File: src/rtl/landmark_assoc_seq.sv
// Data-association sequencer: sweeps l_k = 1..lm_num per observation,
// launches one association round each, then emits an UPD/NEW/FAIL result.
//
// Ports:
//   clk, sys_rst_n            clock, async active-low reset
//   obs_valid / obs_ready     observation handshake (ready only in IDLE)
//   l_k                       landmark index to the mapper datapath
//   assoc_start / assoc_done  per-landmark association round pulses
//   assoc_status, assoc_l_k   mapper decision and best-match index
//   res_valid / res_ready     result handshake; res_type, res_l_k payload
//   lm_num, lm_full           landmark count in map and full flag
module landmark_assoc_seq #(
    parameter int ROW_LEN = 10,
    parameter int L_MAX   = 500,
    parameter int SETTLE  = 2
) (
    input  logic               clk,
    input  logic               sys_rst_n,
    input  logic               obs_valid,
    output logic               obs_ready,
    output logic [ROW_LEN-1:0] l_k,
    output logic               assoc_start,
    input  logic               assoc_done,
    input  logic [1:0]         assoc_status,
    input  logic [ROW_LEN-1:0] assoc_l_k,
    output logic               res_valid,
    input  logic               res_ready,
    output logic [1:0]         res_type,
    output logic [ROW_LEN-1:0] res_l_k,
    output logic [ROW_LEN-1:0] lm_num,
    output logic               lm_full
);

    localparam logic [1:0] T_NEW  = 2'b01;
    localparam logic [1:0] T_UPD  = 2'b10;
    localparam logic [1:0] T_FAIL = 2'b11;
    localparam int CW = $clog2(SETTLE + 2);
    localparam logic [ROW_LEN-1:0] LMAX_W = ROW_LEN'(L_MAX);
    localparam logic [ROW_LEN-1:0] ONE_W  = ROW_LEN'(1);

    typedef enum logic [2:0] {
        S_IDLE, S_START, S_WAIT, S_NEXT, S_SETTLE, S_DECIDE, S_OUT
    } state_t;

    state_t             r_state;
    logic [CW-1:0]      r_cnt;
    logic [ROW_LEN-1:0] r_l_k;
    logic               r_start;
    logic               r_res_valid;
    logic [1:0]         r_res_type;
    logic [ROW_LEN-1:0] r_res_l_k;
    logic [ROW_LEN-1:0] r_lm_num;

    logic               w_full;
    logic [1:0]         w_type;
    logic [ROW_LEN-1:0] w_lk;

    assign w_full = (r_lm_num == LMAX_W);

    // Mapper decision; only consumed in DECIDE. A best-match index outside
    // the current map is treated as a failed association.
    always_comb begin
        w_type = T_FAIL;
        w_lk   = '0;
        unique case (assoc_status)
            T_UPD: begin
                if (assoc_l_k != '0 && assoc_l_k <= r_lm_num) begin
                    w_type = T_UPD;
                    w_lk   = assoc_l_k;
                end
            end
            T_NEW: begin
                if (!w_full) begin
                    w_type = T_NEW;
                    w_lk   = r_lm_num + ONE_W;
                end
            end
            default: begin
            end
        endcase
    end

    always_ff @(posedge clk or negedge sys_rst_n) begin
        if (!sys_rst_n) begin
            r_state     <= S_IDLE;
            r_cnt       <= '0;
            r_l_k       <= '0;
            r_start     <= 1'b0;
            r_res_valid <= 1'b0;
            r_res_type  <= 2'b00;
            r_res_l_k   <= '0;
            r_lm_num    <= '0;
        end else begin
            r_start <= 1'b0;
            case (r_state)
                S_IDLE: begin
                    if (obs_valid) begin
                        if (r_lm_num == '0) begin
                            // Empty map: nothing to sweep, new landmark 1.
                            r_res_valid <= 1'b1;
                            r_res_type  <= T_NEW;
                            r_res_l_k   <= ONE_W;
                            r_l_k       <= ONE_W;
                            r_state     <= S_OUT;
                        end else begin
                            r_l_k   <= ONE_W;
                            r_start <= 1'b1;
                            r_state <= S_START;
                        end
                    end
                end
                S_START: r_state <= S_WAIT;
                S_WAIT: begin
                    if (assoc_done) r_state <= S_NEXT;
                end
                S_NEXT: begin
                    if (r_l_k == r_lm_num) begin
                        r_cnt   <= CW'(SETTLE);
                        r_state <= S_SETTLE;
                    end else begin
                        r_l_k   <= r_l_k + ONE_W;
                        r_start <= 1'b1;
                        r_state <= S_START;
                    end
                end
                S_SETTLE: begin
                    // Spends SETTLE cycles here before status is trusted.
                    if (r_cnt <= CW'(1)) r_state <= S_DECIDE;
                    else r_cnt <= r_cnt - CW'(1);
                end
                S_DECIDE: begin
                    r_res_valid <= 1'b1;
                    r_res_type  <= w_type;
                    r_res_l_k   <= w_lk;
                    r_l_k       <= w_lk;
                    r_state     <= S_OUT;
                end
                S_OUT: begin
                    if (res_ready) begin
                        if (r_res_type == T_NEW && !w_full)
                            r_lm_num <= r_lm_num + ONE_W;
                        r_res_valid <= 1'b0;
                        r_res_type  <= 2'b00;
                        r_res_l_k   <= '0;
                        r_l_k       <= '0;
                        r_state     <= S_IDLE;
                    end
                end
                default: r_state <= S_IDLE;
            endcase
        end
    end

    assign obs_ready   = (r_state == S_IDLE);
    assign l_k         = r_l_k;
    assign assoc_start = r_start;
    assign res_valid   = r_res_valid;
    assign res_type    = r_res_type;
    assign res_l_k     = r_res_l_k;
    assign lm_num      = r_lm_num;
    assign lm_full     = w_full;

endmodule

File: config.mk
export PLATFORM = asap7
export DESIGN_NAME = landmark_assoc_seq
export DESIGN_NICKNAME = d
export VERILOG_FILES = /design/src/rtl/landmark_assoc_seq.sv
export SDC_FILE = /design/constraint.sdc
export NUM_CORES = 1
export LEC_CHECK = 0
export ABC_AREA = 1
export BUFFER_PORTS_ARGS = -buffer_cell BUFx2_ASAP7_75t_R
export CAP_MARGIN = 20
export CORE_MARGIN = 1
export CORE_UTILIZATION = 56
export CORNER = WC
export DETAILED_ROUTE_END_ITERATION = 8
export GPL_TIMING_DRIVEN = 0
export PLACE_DENSITY = 0.76
export SLEW_MARGIN = 0
export SYNTH_ARGS = -nofsm -noshare
export SYNTH_HDL_FRONTEND = slang
export SYNTH_SLANG_ARGS = --single-unit
File: constraint.sdc
# times in ps, capacitances in fF
create_clock -name clk -period 570 [get_ports clk]
set_clock_uncertainty 5 [all_clocks]
set_input_delay 0 -clock clk [delete_from_list [all_inputs] [get_ports clk]]
set_output_delay 0 -clock clk [all_outputs]
set_load 5 [all_outputs]
==> results of run 1 <==
-- synthesized netlist by cell type --
| master | count | share of area, % |
|---|---|---|
| INVx1 | 49 | 4.2 |
| DFFASRHQNx1 | 39 | 29 |
| OAI21x1 | 38 | 8.7 |
| NOR2x1 | 33 | 5.7 |
| NAND2x1 | 29 | 5.0 |
| AOI21x1 | 25 | 5.8 |
| AO21x1 | 19 | 3.3 |
| XOR2x2 | 18 | 5.7 |
| AND2x2 | 17 | 2.9 |
| AND3x1 | 15 | 2.6 |
| INVx2 | 14 | 1.6 |
| NOR3x1 | 12 | 3.8 |
| BUFx6f | 9 | 2.6 |
| AND4x1 | 8 | 1.6 |
| XNOR2x1 | 8 | 2.8 |
| XNOR2x2 | 8 | 2.5 |
| BUFx2 | 5 | 0.72 |
| NAND3x1 | 5 | 1.6 |
| AND2x4 | 4 | 1.2 |
| NAND2x2 | 4 | 1.2 |
| NOR2x2 | 4 | 1.2 |
| OR3x1 | 4 | 0.69 |
| AOI22x1 | 3 | 0.86 |
| BUFx3 | 3 | 0.52 |
| BUFx4f | 3 | 0.69 |
| OA21x2 | 3 | 0.60 |
| INVx4 | 2 | 0.35 |
| OR2x2 | 2 | 0.35 |
| OR4x1 | 2 | 0.40 |
| AND3x2 | 1 | 0.20 |
| AND3x4 | 1 | 0.40 |
| BUFx12f | 1 | 0.52 |
| BUFx4 | 1 | 0.20 |
| TIEHIx1 | 1 | 0.086 |
| XOR2x1 | 1 | 0.35 |
-- report_power, final --
group,total [mW],internal [mW],switching (mW)
logic,0.220,0.0956,0.124
registers,0.0745,0.0635,0.0109
clock network,0.0367,0.0149,0.0218
total,0.332,0.174,0.157
-- stage by stage --
stage | cell area, µm² | setup WS [ps] | cells
floorplan | 52.3 | 109 | 429
global placement | 58.0 | 58.4 | 548
detailed placement | 58.0 | 55.8 | 548
CTS | 60.4 | 46.3 | 578
global route | 60.6 | 27.3 | 580
finish | 60.6 | 41.3 | 580
-- layout make-up --
cell class / instances / share of cell area (%)
plain buffers: 22 / 4.38
clock buffers: 7 / 1.06
clock inverters: 1 / 0.144
inverters: 65 / 5.17
multi-input cells: 264 / 49.6
flip-flops and latches: 39 / 24.4
well taps: 68 / 3.27
tie cells: 39 / 2.82
repair buffers: 75 / 9.15
-- cell families (layout without fill, tap and decap cells) --
family                 after synthesis  count (layout)  synth area share (%)
other                                1              39                0.0863
AO/OA/AOI/OAI                       88              88                  19.3
XOR/XNOR                            35              35                  11.3
buffers and inverters               87             170                  11.4
flip-flops                          39              39                  29.2
AND/OR/NAND/NOR                    141             141                  28.7
-- registers in the layout, summed over array words and instances, names as in the netlist --
register     cells
assoc_start      1
l_k             10
lm_num          10
r_cnt            2
r_state          3
res_l_k         10
res_type         2
res_valid        1
-- final timing paths --
check                                            start                      to  slack [ps]  cells past startpoint
worst max register to register  r_state[1]$_DFFE_PN0P_      l_k[8]$_DFFE_PN0P_          41                      8
min in group asynchronous                    sys_rst_n  r_state[0]$_DFFE_PN0P_          19                      6
max in group asynchronous                    sys_rst_n   lm_num[7]$_DFFE_PN0P_         493                      6
worst max-delay path            r_state[1]$_DFFE_PN0P_      l_k[8]$_DFFE_PN0P_          41                      8
worst min register to register  res_l_k[1]$_DFFE_PN0P_  res_l_k[1]$_DFFE_PN0P_          75                      1
worst min-delay path                      assoc_l_k[7]  res_l_k[7]$_DFFE_PN0P_           7                      5
-- worst register-to-register path: stages, from the launching register on --
cell         delay, ps
DFFASRHQNx1        133
INVx2               40
AND3x1              49
BUFx2               56
INVx1               47
OAI21x1             70
BUFx6f              58
AOI21x1             22
AOI21x1             19
-- per-layer routing --
layer  up-vias  track usage [%]
M7           -                0
M4          40             2.39
M6           0                0
M2        1941             20.3
M1        1417                -
M5           0             2.04
M3         171             18.5
==> results_dict.tcl, run 1 <==
set metrics [dict create \
    worstMarginPinSlew_ps 115 \
    setup_viol 0 \
    cp-start-kind "flop" \
    fp.coreArea_um2 86.8 \
    top_layer_used "M5" \
    die_x_um 11.5 \
    yosys_warnings 1 \
    clk_pin_slew_ps 63 \
    drive_above_1_share_pct 35.7 \
    hold_path.class "in2reg" \
    cp-end-kind "flop" \
    start_util_pct 58.4 \
    worstPathCellList "INVx2 -> AND3x1 -> BUFx2 -> INVx1 -> OAI21x1 -> BUFx6f -> AOI21x1 -> AOI21x1" \
    clock-root-buffer "BUFx2" \
    grt_pass1_vias 3323 \
    path_buf_inv 4 \
    grt_usage_pct 8.87 \
    multi_input_area_um2 30.0 \
    drtAntennaViolNets 0 \
    post-cts-setup-buffers 0 \
    ctsHoldBuffers 22 \
    crit_fanout 10 \
    worstPathArrival_ps 578 \
    avgSynthCellArea_um2 0.130 \
    num_antenna_cells 0 \
    p_leak_nw 715 \
    seqCellArea_um2 14.8 \
    drc 0 \
    via_count 3569 \
    critPathTopFamily "buffers and inverters" \
    port_buffers 51 \
    final_cell_mix "BUFx2 (85), INVx1 (49), DFFASRHQNx1 (39), TIEHIx1 (39), OAI21x1 (38)" \
    globalplace.congestion 0.591 \
    powerDensity_mw_per_mm2 5470 \
    slowest_stage "DFFASRHQNx1" \
    ys_ff_latch 39 \
    fmax_ghz 1.89 \
    critPathKind "reg2reg" \
    clockBufferDepth 2 \
    final_core_util_pct 69.8 \
    yosysSeqAreaShare_pct 29.2 \
    run_status "finished clean" \
    dr.pass1.iters 4 \
    areaGrowthSynthToFinish_pct 19.6 \
    dr_wl_m4_um 73 \
    overflow 0 \
    cts_tree "built" \
    dp_hpwl_um 747 \
    finalCriticalPeriod_ps 529 \
    wl_m2_um 350 \
    required_ps 620 \
    crit_top_cell "AOI21x1" \
    wl_per_cell_um 1.61 \
    fillers 480 \
    die_h_um 11.5 \
    layout.nets 528 \
    maxSlewHeadroom_pct 64.1 \
    rsz0062_at_grt "false" \
    finalSetupTns_ps 0 \
    row_count 34 \
    synth_area_um2 50.7 \
    layout_commonest_cell "BUFx2" \
    wl_m3_um 480 \
    ios 53 \
    maxCapViolCount 0 \
    cts_num_sinks 39 \
    finalHoldViolCount 0 \
    cts_made_buffers 5 \
    grt_max_degree 40 \
    finalCritPeriodShare_pct 92.8 \
    viasPerCell 6.15 \
    synth_cell_types 35 \
    grt_pass1_wl_mm 1.57 \
    ir_worst_vdd_mv 2.55 \
    h-tree-depth 2 \
    finalPower_uw 332 \
    netlist_instances 391 \
    critPathMaxStageDelay_ps 133 \
    clk_latency_ps 84 \
    wirelength_um 933 \
    drt_iter0_markers 49 \
    die_area_um2 133 \
    whs_ps 7.36 \
    slew_viol_final 0 \
]
Power figures use the tool's default switching activity.
==> run 2, diff against run 1 <==
--- a/config.mk
+++ b/config.mk
@@ -8,7 +8,7 @@
 export ABC_AREA = 1
 export BUFFER_PORTS_ARGS = -buffer_cell BUFx2_ASAP7_75t_R
 export CAP_MARGIN = 20
-export CORE_MARGIN = 1
+export CORE_MARGIN = 2.5
 export CORE_UTILIZATION = 56
 export CORNER = WC
 export DETAILED_ROUTE_END_ITERATION = 8
==> run 2 against run 1 <==
Clock-buffer cell count unchanged; non-clock buffer count is 2 lower; worst setup slack lost 2.1 ps; combinational power about the same; largest cell class unchanged; critical path type unchanged; fmax decreased by 0.39%; global-route usage is 2.9 points lower; cell count fell by 0.34%; critical endpoint is now l_k[6]$_DFFE_PN0P_; sequential power is essentially flat.
==> results_dict.tcl, run 2 (synthesis results as in run 1) <==
set metrics [dict create \
    run_status "finished clean" \
    critPathKind "reg2reg" \
    ios 53 \
    port_buffers 51 \
    cp-start-kind "flop" \
    drive_above_1_share_pct 35.5 \
    holdCritStartpoint "assoc_l_k[8]" \
    h-tree-depth 2 \
    overflow 0 \
    grt_max_degree 40 \
    wirelength_mm 1.02 \
    grt_pass1_wl_mm 1.66 \
    wl_m3_um 531 \
    clock-root-buffer "BUFx2" \
    cts_tree "built" \
    drc 0 \
    grt_pass1_vias 3388 \
    hold_path.class "in2reg" \
    finalPower_uw 333 \
    final_cells 578 \
    dp_hpwl_um 846 \
    p_leak_nw 712 \
    wl_per_cell_um 1.77 \
    worstMarginPinSlew_ps 119 \
    grt_usage_pct 5.97 \
    powerDensity_mw_per_mm2 5510 \
    final_cell_mix "BUFx2 (83), INVx1 (49), DFFASRHQNx1 (39), TIEHIx1 (39), OAI21x1 (38)" \
    fillers 475 \
    r2r_end "l_k[6]$_DFFE_PN0P_" \
    die_x_um 14.5 \
    drtAntennaViolNets 0 \
    hold-path-endpoint "res_l_k[8]$_DFFE_PN0P_" \
    crit_fanout 10 \
    row_count 34 \
    start_util_pct 58.4 \
    ff2ff_setup_slack_ps 39 \
    wl_m2_um 364 \
    fmax_ghz 1.88 \
    reg2reg_depth 8 \
    finalHoldViolCount 0 \
    setup_viol 0 \
    final_core_util_pct 69.7 \
    rsz0062_at_grt "false" \
    whs_path_depth 5 \
    dr.pass1.iters 4 \
    via_count 3576 \
    layout.nets 526 \
    dr_wl_m4_um 96 \
    post-cts-setup-buffers 0 \
    ir_worst_vdd_mv 2.28 \
    drt_iter0_markers 62 \
    worstPathArrival_ps 580 \
    cts_made_buffers 5 \
    maxSlewHeadroom_pct 62.7 \
    finalCritPeriodShare_pct 93.1 \
    die_area_um2 211 \
    finalCriticalPeriod_ps 531 \
    cts_num_sinks 39 \
    areaGrowthSynthToFinish_pct 19.3 \
    layout_commonest_cell "BUFx2" \
    num_antenna_cells 0 \
    viasPerCell 6.19 \
    globalplace.congestion 0.578 \
    cp-end-kind "flop" \
    dp_cells 548 \
    clk_latency_ps 83 \
    rr_startpoint "r_state[1]$_DFFE_PN0P_" \
    clockBufferDepth 2 \
    required_ps 619 \
    fp.coreArea_um2 86.8 \
    maxCapViolCount 0 \
    slew_viol_final 0 \
    clk_pin_slew_ps 63 \
    die_h_um 14.5 \
    finalSetupTns_ps 0 \
]
[run 2: cell count changes in the layout (fill, tap and decap cells not counted)]
| cell | before | now |
|---|---|---|
| BUFx2 | 85 | 83 |
[run 2: area by class of cell]
class / count / area (µm²) / share of cell area (%)
Multi-Input combinational cell: 264 / 30.0 / 49.7
Sequential cell: 39 / 14.8 / 24.5
Timing Repair Buffer: 73 / 5.39 / 8.93
Inverter: 65 / 3.13 / 5.19
Buffer: 22 / 2.65 / 4.39
Tap cell: 68 / 1.98 / 3.28
Tie cell: 39 / 1.71 / 2.82
Clock buffer: 7 / 0.642 / 1.06
Clock inverter: 1 / 0.0875 / 0.145
[run 2: where the power goes]
group          switching, mW  leakage, nW  total, mW  internal [mW]
combinational          0.125          615      0.222         0.0958
sequential            0.0110         85.4     0.0746         0.0635
clock                 0.0218         11.3     0.0367         0.0149
total                  0.158          712      0.333          0.174
[run 2: repair_timing]
item | 4_1_cts | 5_1_grt
setup endpoints to repair | 0 | 0
hold buffers | 22 | 0
endpoints found under the hold margin | 59 | 0
[run 2: worst max-delay path, cell delays in order, from the launching register on]
cell and delay [ps]:
DFFASRHQNx1 132, INVx2 40, AND3x1 49, BUFx2 56, INVx1 44, OAI21x1 71, BUFx6f 58, OAI21x1 21
AOI21x1 19
[run 2: metal layers]
metal / track usage (%) / part of all wire (%)
M6: 0 / 0
M2: 12.1 / 36
M3: 12.8 / 52
M4: 2.53 / 9.4
M7: 0 / 0
M5: 1.33 / 3.0
[run 2: how the worst max path moves through the flow]
| stage | endpoint | cells past startpoint | from |
|---|---|---|---|
| floorplan | l_k[7]$_DFFE_PN0P_ | 10 | r_state[2]$_DFFE_PN0P_ |
| global placement | l_k[3]$_DFFE_PN0P_ | 8 | r_state[1]$_DFFE_PN0P_ |
| detailed placement | l_k[3]$_DFFE_PN0P_ | 8 | r_state[1]$_DFFE_PN0P_ |
| CTS | l_k[9]$_DFFE_PN0P_ | 8 | r_state[1]$_DFFE_PN0P_ |
| global route | l_k[8]$_DFFE_PN0P_ | 8 | r_state[1]$_DFFE_PN0P_ |
| finish | l_k[6]$_DFFE_PN0P_ | 8 | r_state[1]$_DFFE_PN0P_ |
[run 2: stage by stage]
step	hold WS [ps]	setup WS, ps	instance area (µm²)
final	2.90	39.2	60.4
after global placement	36.5	57.5	58.0
after CTS	1.46	43.9	60.4
after floorplan	-33.2	109	52.3
after global routing	0.888	16.9	60.4
after detailed placement	36.7	54.9	58.0
